### src/rtl/universal_register.sv
// Purpose : WIDTH-bit clocked register with op-coded load/inc/dec/shift/clear/invert, carry and zero flags, gated bus drive.
// Latency : q/carry update one clk edge after the op is presented; q_not, zero, bus_out are combinational from q.
// Backpressure: none; enable=0 stalls the register (q and carry hold), rst overrides everything.
module universal_register #(
    parameter int          WIDTH       = 8,
    parameter int unsigned RESET_VALUE = 0
) (
    input  logic             clk,
    input  logic             rst,
    input  logic             enable,
    input  logic [2:0]       op,
    input  logic [WIDTH-1:0] data,
    input  logic             serial_in,
    input  logic             out_enable,
    output logic [WIDTH-1:0] q,
    output logic [WIDTH-1:0] q_not,
    output logic [WIDTH-1:0] bus_out,
    output logic             carry,
    output logic             zero
);

    // Function select encoding.
    typedef enum logic [2:0] {
        OP_HOLD   = 3'b000,
        OP_LOAD   = 3'b001,
        OP_INC    = 3'b010,
        OP_DEC    = 3'b011,
        OP_SHL    = 3'b100,
        OP_SHR    = 3'b101,
        OP_CLEAR  = 3'b110,
        OP_INVERT = 3'b111
    } op_e;

    // Reset value truncated to the register width.
    localparam logic [WIDTH-1:0] RST_Q = WIDTH'(RESET_VALUE);
    localparam logic [WIDTH:0]   ONE_W = {{WIDTH{1'b0}}, 1'b1};

    logic [WIDTH-1:0] q_q, q_d;
    logic             carry_q, carry_d;

    // Candidate results, all derived from the pre-edge value of q.
    logic [WIDTH:0]   inc_sum;
    logic [WIDTH:0]   dec_diff;
    logic [WIDTH-1:0] shl_val;
    logic [WIDTH-1:0] shr_val;

    // Arithmetic and shift datapaths; the extra top bit carries wrap/borrow.
    always_comb begin
        inc_sum  = {1'b0, q_q} + ONE_W;
        dec_diff = {1'b0, q_q} - ONE_W;
        shl_val  = {q_q[WIDTH-2:0], serial_in};
        shr_val  = {serial_in, q_q[WIDTH-1:1]};
    end

    // Next-state select; with enable low the op is never decoded so an undriven op/data cannot leak into q.
    always_comb begin
        q_d     = q_q;
        carry_d = carry_q;
        if (enable) begin
            case (op)
                OP_HOLD: begin
                    q_d     = q_q;
                    carry_d = carry_q;
                end
                OP_LOAD: begin
                    q_d     = data;
                    carry_d = 1'b0;
                end
                OP_INC: begin
                    q_d     = inc_sum[WIDTH-1:0];
                    carry_d = inc_sum[WIDTH];
                end
                OP_DEC: begin
                    q_d     = dec_diff[WIDTH-1:0];
                    carry_d = dec_diff[WIDTH];
                end
                OP_SHL: begin
                    q_d     = shl_val;
                    carry_d = q_q[WIDTH-1];
                end
                OP_SHR: begin
                    q_d     = shr_val;
                    carry_d = q_q[0];
                end
                OP_CLEAR: begin
                    q_d     = '0;
                    carry_d = 1'b0;
                end
                OP_INVERT: begin
                    q_d     = ~q_q;
                    carry_d = 1'b0;
                end
                default: begin
                    q_d     = q_q;
                    carry_d = carry_q;
                end
            endcase
        end
    end

    // State register; synchronous reset wins over enable and op.
    always_ff @(posedge clk) begin
        if (rst) begin
            q_q     <= RST_Q;
            carry_q <= 1'b0;
        end else begin
            q_q     <= q_d;
            carry_q <= carry_d;
        end
    end

    // Combinational views of the register: complement, zero detect, gated bus drive.
    always_comb begin
        q       = q_q;
        q_not   = ~q_q;
        zero    = (q_q == '0);
        carry   = carry_q;
        bus_out = out_enable ? q_q : '0;
    end

endmodule

### config.mk
export PLATFORM = asap7
export DESIGN_NAME = universal_register
export DESIGN_NICKNAME = d
export VERILOG_FILES = /design/src/rtl/universal_register.sv
export SDC_FILE = /design/constraint.sdc
export NUM_CORES = 1
export LEC_CHECK = 0
export ABC_CLOCK_PERIOD_IN_PS = 260
export BUFFER_PORTS_ARGS = -buffer_cell BUFx2_ASAP7_75t_R
export CAP_MARGIN = 20
export CORE_MARGIN = 1
export CORE_UTILIZATION = 48
export CORNER = TC
export CTS_CLUSTER_DIAMETER = 8
export CTS_CLUSTER_SIZE = 14
export DETAILED_ROUTE_END_ITERATION = 10
export PLACE_DENSITY = 0.78
export SLEW_MARGIN = 5
export SYNTH_ARGS = -nofsm -noshare
export SYNTH_HDL_FRONTEND = slang
export SYNTH_SLANG_ARGS = --single-unit
### constraint.sdc
# times in ps, capacitances in fF
create_clock -name clk -period 260 [get_ports clk]
set_input_delay 0 -clock clk [delete_from_list [all_inputs] [get_ports clk]]
set_output_delay 0 -clock clk [all_outputs]
set_load 3 [all_outputs]
# Yosys cells after proc, flatten, opt, wreduce, memory -nomap -nowiden
# Index checks and enable logic that the tools add are counted.
[word_totals]
regBits = 9
output_inout_bits = 26
in_bits = 16
[classes]
bitwise_logic = 2
eq_ne = 7
add_sub_neg = 2
n_reduce_logical = 4
mux = 3
[op_table]
columns = ["cell", "n"]
rows = [
  ["8-bit case mux with 7 select lines", 1],
  ["3-bit equality test (second input constant)", 4],
  ["8-bit by 1-bit adder with 9-bit output (second input constant)", 1],
  ["8-bit by 1-bit subtractor with 9-bit output (second input constant)", 1],
  ["8-bit zero test", 1],
  ["8-bit two-way mux", 1],
  ["8-bit NOT", 1],
  ["3-bit by 2-bit equality test with 1-bit output (second input constant)", 2],
  ["1-bit case mux with 5 select lines", 1],
  ["3-bit by 1-bit equality test with 1-bit output (second input constant)", 1],
  ["3-bit zero test", 1],
  ["3-bit OR reduction", 1],
  ["2-bit AND reduction", 1],
  ["1-bit NOT", 1],
]

# Longest topological paths before layout
# Gate-level depths: netlist of the first run.
[depth]
depth_word = 3
mapped_depth = 8
mapped_depth_nobuf = 6

# Least setup slack after synthesis of the first run
# OpenSTA, ideal clock, no wires.
[synth_path]
kind = "reg-to-reg"
start = "register q_q[4] (netlist: q[4])"
end = "register q_q[7] (netlist: q[7])"
path_stages_with_launch = 8
t_required_ps = 238.6
synth_period_minus_slack_ps = 305.0
arrival_time_ps = 283.6
setup_slack_ps = -45.0
path_buffers = 1
setup_time_ps = 21.4
path_cell_list = "DFFHQNx1 BUFx6f OR5x1 OR3x1 XNOR2x1 OA211x2 AO21x1 AOI221x1"
[synth_between]
elab_chain_cells = 2
elab_cells_between_ends = 3
classes_between = "2 x add/sub; 1 x mux"
[synth_rtl]
columns = ["item", "line_no", "text"]
rows = [
  ["start, declared", "38", "logic [WIDTH-1:0] q_q, q_d;"],
  ["start signal, assigned", "107", "q_q <= q_d;"],
  ["8-bit by 1-bit adder with 9-bit output or 8-bit by 1-bit subtractor with 9-bit output (tied branches)", "49, 50", ""],
  ["8-bit case mux with 7 select lines *", "60", "case (op)"],
]
# Every way passes the cells marked *; elsewhere a longest branch is shown, timed or not.
# A chain may end at the register's enable or synchronous reset.

# Worst setup path after layout of the first run
[layout_path]
start = "register q_q[3] (netlist: q[3])"
end = "register q_q[7] (netlist: q[7])"
# Same word-level chain as after synthesis.

==> reports/qor.yml, run 1 <==
status: "finished, violations left"
violations: "negative setup slack"
synth.distinct_cells: 31
place.gp.congestion: 0.500
rows: 22
cts_made_buffers: 3
maxSlewHeadroom: 0.722
drc_errors: 0
hold_path.startpoint: "rst"
end_kind: "flip-flop"
fin_ws_ps: -6.48
path_class: "reg -> reg"
grtUsageTotal: 0.0890
r2r-start: "q[3]"
cp_max_fo: 3
wl_per_cell_um: 1.78
p_leak_nw: 21.0
final_antenna_net_count: 0
finalSetupViolations: 2
cts-root-buf: "BUFx2"
critPathTopFamily: "simple AND/OR/NAND/NOR gates"
fill_cells: 200
drt-initial-drc-count: 44
clk_latency_ps: 39
syn-instance-count: 166
critPathRequiredTime_ps: 287
drv_cap: 0
finalNetCount: 239
period_share: 1.02
hpwl_um: 376
die_w_um: 8.05
clk_pin_slew_worst_paths_ps: 19
max_freq_mhz: 3750
cts_tree: "done"
area_delta_synth_final_pct: 34.0
synth.largest_area_cell: "DFFHQNx1"
rsz0062_at_grt: "yes"
avgSynthCellArea_sq_um: 0.106
final_cell_area_sq_um: 23.6
grt_max_degree: 15
cp_num_buf_inv: 0
synthTopCellsByArea: "DFFHQNx1 15%, AO21x1 9.5%, OA21x2 7.5%, NAND2x1 7.5%, AND2x2 7.0%"
start_kind: "flip-flop"
cts_sinks: 9
cpMaxStageDelayCell: "OR5x1"
drive_gt1_frac: 0.518
power_density_nw_per_um2: 7940
ios: 42
vias: 1754
grt_pass1_wl_um: 754
ys_seq_elements: 9
num_antenna_cells: 0
die_area_sq_um: 64.8
initial_utilization: 0.494
routed_via_density: 6.59
peakVddDrop_mv: 2.06
path_cells: "OR5x1, OR3x1, XNOR2x1, OA211x2, AO21x1, AOI221x1"
hp-class: "in -> reg"
worstSetupStartpoint: "q[3]"
worst_slew_pin_slew_ps: 89.0
final_core_util: 0.662
drv_slew: 0
yosysSeqAreaShare: 0.149
firstDrtPassIters: 3
coreArea_sq_um: 35.6
grt_overflow_total: 0
htreeDepth: 1
ys_warn_count: 1
grt_pass1_vias: 1677
wl_um: 473
placed_area_sq_um: 22.4
slowest_delay_ps: 60
final_hold_viol_count: 0
portBuffers: 41
fin_crit_ps: 266
fin_skew_ps: 2.70
synth_top_area_share: 0.149
die_y_um: 8.05
cp.arrival_ps: 294
synth.cell_area_sq_um: 17.6
syn_nets: 182
cts_buffer_depth: 2
state kept, by name, indices dropped and copies added (netlist names):
signal  count
carry       1
q           8
layout by cell type, fill, tap and decap left out, drive strengths merged, types with 2 or more instances in the layout:
cell type	Yosys	layout
BUF	15	71
INV	19	19
AO21	19	19
NAND2	15	15
AND2	14	14
OA21	13	13
OA211	9	9
OR3	9	9
DFFHQN	9	9
OAI21	5	5
AOI21	5	5
AO221	5	5
NOR2	4	4
AND3	4	4
XNOR2	4	4
OR2	2	2
AO22	2	2
OR4	2	2
AND4	2	2
AND5	2	2
repair_timing:
action | CTS | global route
setup buffers | 3 | 3
resized for setup | 3 | 0
pin swaps | 5 | 7
setup endpoints to repair | 5 | 5
endpoints found under the hold margin | 5 | 0
hold buffers | 2 | 0
synthesized netlist by cell type (all sizes together):
| cell type | instances |
|---|---|
| AO22 | 2 |
| AO32 | 1 |
| OR4 | 2 |
| OR2 | 2 |
| NAND2 | 15 |
| NOR3 | 1 |
| AO21 | 19 |
| AOI21 | 5 |
| OAI21 | 5 |
| OR5 | 1 |
| NOR2 | 4 |
| OA211 | 9 |
| INV | 19 |
| DFFHQN | 9 |
| AND5 | 2 |
| OA21 | 13 |
| AND4 | 2 |
| AOI211 | 1 |
| AOI22 | 1 |
| AND2 | 14 |
| OA22 | 1 |
| AND3 | 4 |
| BUF | 15 |
| AO221 | 5 |
| AOI221 | 1 |
| OR3 | 9 |
| XNOR2 | 4 |
logic make-up after synthesis:
kind of cell / synth area share
buf+inv: 0.115
simple gates: 0.301
flops: 0.149
xor+xnor: 0.0373
compound gates: 0.397
routing by layer:
layer / wire length [um] / vias to the layer above / share of wire / track usage
M7: 0 / - / 0 / 0
M6: 0 / 0 / 0 / 0
M5: 23 / 0 / 0.049 / 0.0383
M4: 49 / 27 / 0.10 / 0.0208
M3: 241 / 127 / 0.51 / 0.186
M2: 159 / 905 / 0.34 / 0.186
M1: - / 695 / - / -
power breakdown:
group          internal [mW]  total (mW)  switching [mW]
logic                 0.0545       0.108          0.0532
clock network         0.0155      0.0299          0.0143
registers             0.0455      0.0495         0.00400
worst min-delay path, delay by kind of cell:
family,cells,cell delay [ps]
buf+inv,3,42
compound gates,1,21
layout make-up:
type | instances | area [sq um] | share of cell area
Tap cell | 44 | 1.28 | 0.0545
Timing Repair Buffer | 67 | 5.53 | 0.235
Multi-Input combinational cell | 123 | 13.0 | 0.552
Sequential cell | 9 | 2.62 | 0.111
Inverter | 19 | 0.831 | 0.0353
Clock buffer | 4 | 0.292 | 0.0124
final timing paths:
| path | end | cells past startpoint | slack [ps] |
|---|---|---|---|
| setup / recovery | q[7] | 6 | -6 |
| hold / removal | carry | 4 | 9 |
| setup reg to reg | q[7] | 6 | -6 |
| hold reg to reg | carry | 2 | 76 |
metrics by stage:
step	setup slack, ps	setup TNS [ps]	hold WS [ps]	std cells	power (mW)
6_report	-6.48	-8.53	8.81	266	0.187
5_1_grt	-11.4	-25.5	7.64	266	0.193
4_1_cts	-4.31	-4.31	8.10	263	0.185
3_5_place_dp	-10.0	-32.2	25.2	254	0.153
3_3_place_gp	-5.65	-13.2	24.9	254	0.152
2_1_floorplan	-44.1	-121	-1.89	166	0.126
Power figures use the tool's default switching activity.
==> run 2, diff against run 1 <==
- HOLD_SLACK_MARGIN: default -> 15.0
==> reports/qor.yml, run 2 (same netlist as run 1, synthesis figures left out) <==
violations: "negative setup slack"
clk_latency_ps: 39  # about the same
clk_pin_slew_worst_paths_ps: 17  # -2 ps
wl_um: 472  # -0.21%
grt_overflow_total: 0  # unchanged
cts_buffer_depth: 2  # unchanged
worst_slew_pin_slew_ps: 87.7  # -1.27 ps
cp_max_fo: 3  # unchanged
drv_slew: 0  # unchanged
path_class: "reg -> reg"
regToRegSetupSlack_ps: -8  # about the same
area_delta_synth_final_pct: 34.4
initial_utilization: 0.494  # unchanged
die_y_um: 8.05  # unchanged
hpwl_um: 376  # unchanged
cts-root-buf: "BUFx2"
place.gp.congestion: 0.500  # unchanged
grt_pass1_vias: 1688  # +0.66%
drv_cap: 0  # unchanged
critPathRequiredTime_ps: 287  # about the same
min_to: "q[2]"
cts_sinks: 9  # unchanged
final_cell_area_sq_um: 23.6  # +0.31%
holdPathStages: 4  # unchanged
cts_made_buffers: 3  # unchanged
finalSetupViolations: 2  # unchanged
final_antenna_net_count: 0  # unchanged
firstDrtPassIters: 2  # -1
maxSlewHeadroom: 0.726  # +0.00397
grt_max_degree: 15  # unchanged
p_leak_nw: 21.1  # +0.32%
finalNetCount: 240  # +0.42%
vias: 1818  # +3.6%
coreArea_sq_um: 35.6  # unchanged
die_w_um: 8.05  # unchanged
fin_crit_ps: 268  # +1.45 ps
num_antenna_cells: 0  # unchanged
max_freq_mhz: 3730  # -0.54%
rows: 22  # unchanged
peakVddDrop_mv: 2.06  # about the same
hp-class: "in -> reg"
largest_register_ffs: 8  # unchanged
rsz0062_at_grt: "yes"
reg2reg_depth: 6  # unchanged
period_share: 1.03  # +0.00557
start_kind: "flip-flop"
drt-initial-drc-count: 26  # -41%
status: "finished, violations left"
layout_commonest_cell: "BUFx2"
fin_skew_ps: 2.50  # -0.199 ps
fin_ws_ps: -7.93  # -1.45 ps
cp.arrival_ps: 294  # about the same
placed_area_sq_um: 22.4  # unchanged
final_hold_viol_count: 0  # unchanged
cts_tree: "done"
timing.rr.end: "q[7]"
grtUsageTotal: 0.0898  # +0.000774
hold_path.startpoint: "op[1]"
wl_per_cell_um: 1.77  # -0.59%
final_cell_mix: "48 x BUFx2, 19 x INVx1, 19 x AO21x1, 19 x BUFx3, 15 x NAND2x1"
final_core_util: 0.664  # +0.00205
portBuffers: 41  # unchanged
htreeDepth: 1  # unchanged
ios: 42  # unchanged
grt_pass1_wl_um: 759  # +0.66%
drc_errors: 0  # unchanged
power_density_nw_per_um2: 7920  # -0.28%
drive_gt1_frac: 0.520  # +0.00216
r2r-start: "q[3]"
end_kind: "flip-flop"
power_mw: 0.187  # about the same
routed_via_density: 6.81  # +3.3%
die_area_sq_um: 64.8  # unchanged
[run 2: cell count changes in the layout (fill, tap and decap cells not counted), sizes merged]
cell  before  now
BUF       71   72
[run 2: worst max-delay path by stage]
stage | start | to | slack, ps | cells after the start
6_report | q[3] | q[7] | -8 | 6
5_1_grt | q[3] | q[7] | -12 | 6
4_1_cts | q[3] | q[7] | -4 | 6
3_5_place_dp | q[1] | carry | -10 | 7
3_3_place_gp | q[1] | q[4] | -6 | 7
2_1_floorplan | q[4] | q[7] | -44 | 7
[run 2: per-stage QoR]
stage	setup TNS (ps)	hold slack [ps]	cells	setup slack, ps
after floorplan	-121	-1.89	166	-44.1
after global placement	-13.2	24.9	254	-5.65
after detailed placement	-32.2	25.2	254	-10.0
after CTS	-4.45	20.6	264	-4.45
after global routing	-25.7	22.0	267	-11.5
final	-11.6	21.5	267	-7.93
[run 2: worst max-delay path: stages (launching register included)]
cell,delay (ps)
DFFHQNx1,55
OR5x1,61
OR3x1,43
XNOR2x1,25
OA211x2,33
AO21x1,23
AOI221x1,16
[run 2: timing repair]
item	CTS	global route
setup endpoints to repair	5	5
gates resized for setup	3	0
pin swaps	5	7
hold endpoints to repair	6	0
hold buffers	3	0
setup buffers	3	3
[run 2: where the power goes]
part	leakage (nW)	internal (mW)	switching, mW	total (mW)
registers	2.03	0.0455	0.00397	0.0495
logic	18.8	0.0547	0.0532	0.108
clock network	0.273	0.0155	0.0142	0.0297
[run 2: final cells by class]
cell class | instances | area, sq um
fillers | 196 | 12.0
inverters | 19 | 0.831
multi-input cells | 123 | 13.0
clock buffers | 4 | 0.292
flip-flops and latches | 9 | 2.62
repair buffers | 68 | 5.60
well taps | 44 | 1.28
[run 2: per-layer routing]
metal	share of wire	vias to the layer above	GRT usage	wire [um]
M2	0.31	923	0.187	148
M1	-	697	-	-
M7	0	-	0	0
M3	0.50	167	0.189	238
M5	0.051	0	0.0390	24
M6	0	0	0	0
M4	0.13	31	0.0195	61
==> run 3, diff against run 2 <==
- MAX_ROUTING_LAYER: default -> M5
==> reports/qor.yml, run 3 (same netlist as run 1, synthesis figures left out) <==
grt_max_degree: 15  # unchanged
placed_cells: 254  # unchanged
p_leak_nw: 21.3  # +1.1%
hp-class: "in -> reg"
final_cell_mix: "48 x BUFx2, 20 x BUFx3, 19 x INVx1, 19 x AO21x1, 15 x NAND2x1"
start_kind: "flip-flop"
path_class: "reg -> reg"
die_y_um: 8.05  # unchanged
power_density_nw_per_um2: 7870  # -0.58%
final.setup.tns_ps: -1.40  # +10.2 ps
power_mw: 0.187  # -0.21%
instances_no_fill: 268  # +0.37%
place.gp.congestion: 0.555  # +11%
firstDrtPassIters: 4  # +2
end_kind: "flip-flop"
finalSetupViolations: 1  # -1
critPathRequiredTime_ps: 296  # +9 ps
fin_skew_ps: 2.54  # +0.0406 ps
die_w_um: 8.05  # unchanged
cp_max_fo: 5  # +2
num_antenna_cells: 0  # unchanged
ios: 42  # unchanged
grtUsageTotal: 0.120  # +0.0301
status: "finished, violations left"
cts-root-buf: "BUFx2"
rsz0062_at_grt: "yes"
clk_pin_slew_worst_paths_ps: 17  # about the same
final_core_util: 0.666  # +0.00246
routed_via_density: 6.79  # -0.21%
peakVddDrop_mv: 2.11  # +2.6%
cp.arrival_ps: 297  # +2 ps
grt_pass1_wl_um: 769  # +1.3%
fin_ws_ps: -1.40  # +6.53 ps
portBuffers: 41  # unchanged
area_delta_synth_final_pct: 34.9
coreArea_sq_um: 35.6  # unchanged
drv_slew: 0  # unchanged
drt-initial-drc-count: 35  # +35%
drv_cap: 0  # unchanged
wl_per_cell_um: 1.76  # -0.37%
final_hold_viol_count: 0  # unchanged
fin_crit_ps: 261  # -6.53 ps
finalNetCount: 241  # +0.42%
cts_tree: "done"
largest_register_ffs: 8  # unchanged
cts_made_buffers: 3  # unchanged
final_antenna_net_count: 0  # unchanged
initial_utilization: 0.494  # unchanged
drive_gt1_frac: 0.522  # +0.00214
grt_pass1_vias: 1659  # -1.7%
cts_sinks: 9  # unchanged
hpwl_um: 367  # -2.5%
violations: "negative setup slack"
period_share: 1.01  # -0.0251
max_freq_mhz: 3830  # +2.5%
clk_latency_ps: 39  # about the same
drc_errors: 0  # unchanged
grt_overflow_total: 0  # unchanged
maxSlewHeadroom: 0.722  # -0.00354
rows: 22  # unchanged
worst_slew_pin_slew_ps: 88.8  # +1.13 ps
htreeDepth: 1  # unchanged
layout_commonest_cell: "BUFx2"
die_area_sq_um: 64.8  # unchanged
wl_um: 472  # unchanged
vias: 1821  # +0.17%
cts_buffer_depth: 2  # unchanged
-- run 3: changes by cell type in the layout (fill, tap and decap cells not counted), sizes merged --
| cell | previous run | this run |
|---|---|---|
| BUF | 72 | 73 |
-- run 3: path summary, 6_finish.rpt --
check,start,endpoint,slack (ps),cells after the start
max reg2reg,q[0],q[1],-1,8
min reg2reg,carry,carry,74,2
max,q[0],q[1],-1,8
min,op[1],q[2],20,4
-- run 3: layer usage --
layer / routed length (um) / track usage / up-vias
M6: 0 / - / 0
M5: 27 / 0.0476 / 0
M7: 0 / - / -
M2: 160 / 0.195 / 953
M4: 48 / 0.0189 / 29
M1: - / - / 699
M3: 235 / 0.186 / 140
-- run 3: per-stage QoR --
step	hold WS, ps	setup WS (ps)	cell area (sq um)
after floorplan	-1.89	-44.1	17.7
after global placement	24.9	-5.73	22.4
after detailed placement	25.9	-8.64	22.4
after CTS	18.1	-1.87	23.5
after global routing	19.2	-3.69	23.7
final	20.3	-1.40	23.7
-- run 3: cell type report --
type / instances / area, sq um
Multi-Input combinational cell: 123 / 13.0
Fill cell: 211 / 11.9
Timing Repair Buffer: 69 / 5.69
Sequential cell: 9 / 2.62
Tap cell: 44 / 1.28
Inverter: 19 / 0.831
Clock buffer: 4 / 0.292
-- run 3: timing repair --
| action | 4_1_cts | 5_1_grt |
|---|---|---|
| endpoints found under the hold margin | 6 | 0 |
| setup buffers | 5 | 2 |
| gates cloned | 0 | 0 |
| pin swaps | 5 | 4 |
| hold buffers | 3 | 0 |
| gates resized for setup | 3 | 0 |
| endpoints found under the setup margin | 5 | 5 |
-- run 3: report_power, final --
part           switching [mW]  internal [mW]
Sequential            0.00384         0.0455
Clock                  0.0141         0.0155
Combinational          0.0533         0.0545
-- run 3: worst max-delay path, cell delays in order, from the launching register on --
cell,delay (ps)
DFFHQNx1,54
BUFx3,27
BUFx6f,20
AND2x4,20
OA21x2,23
AO21x1,22
AND3x1,18
OR4x1,37
OA211x2,36
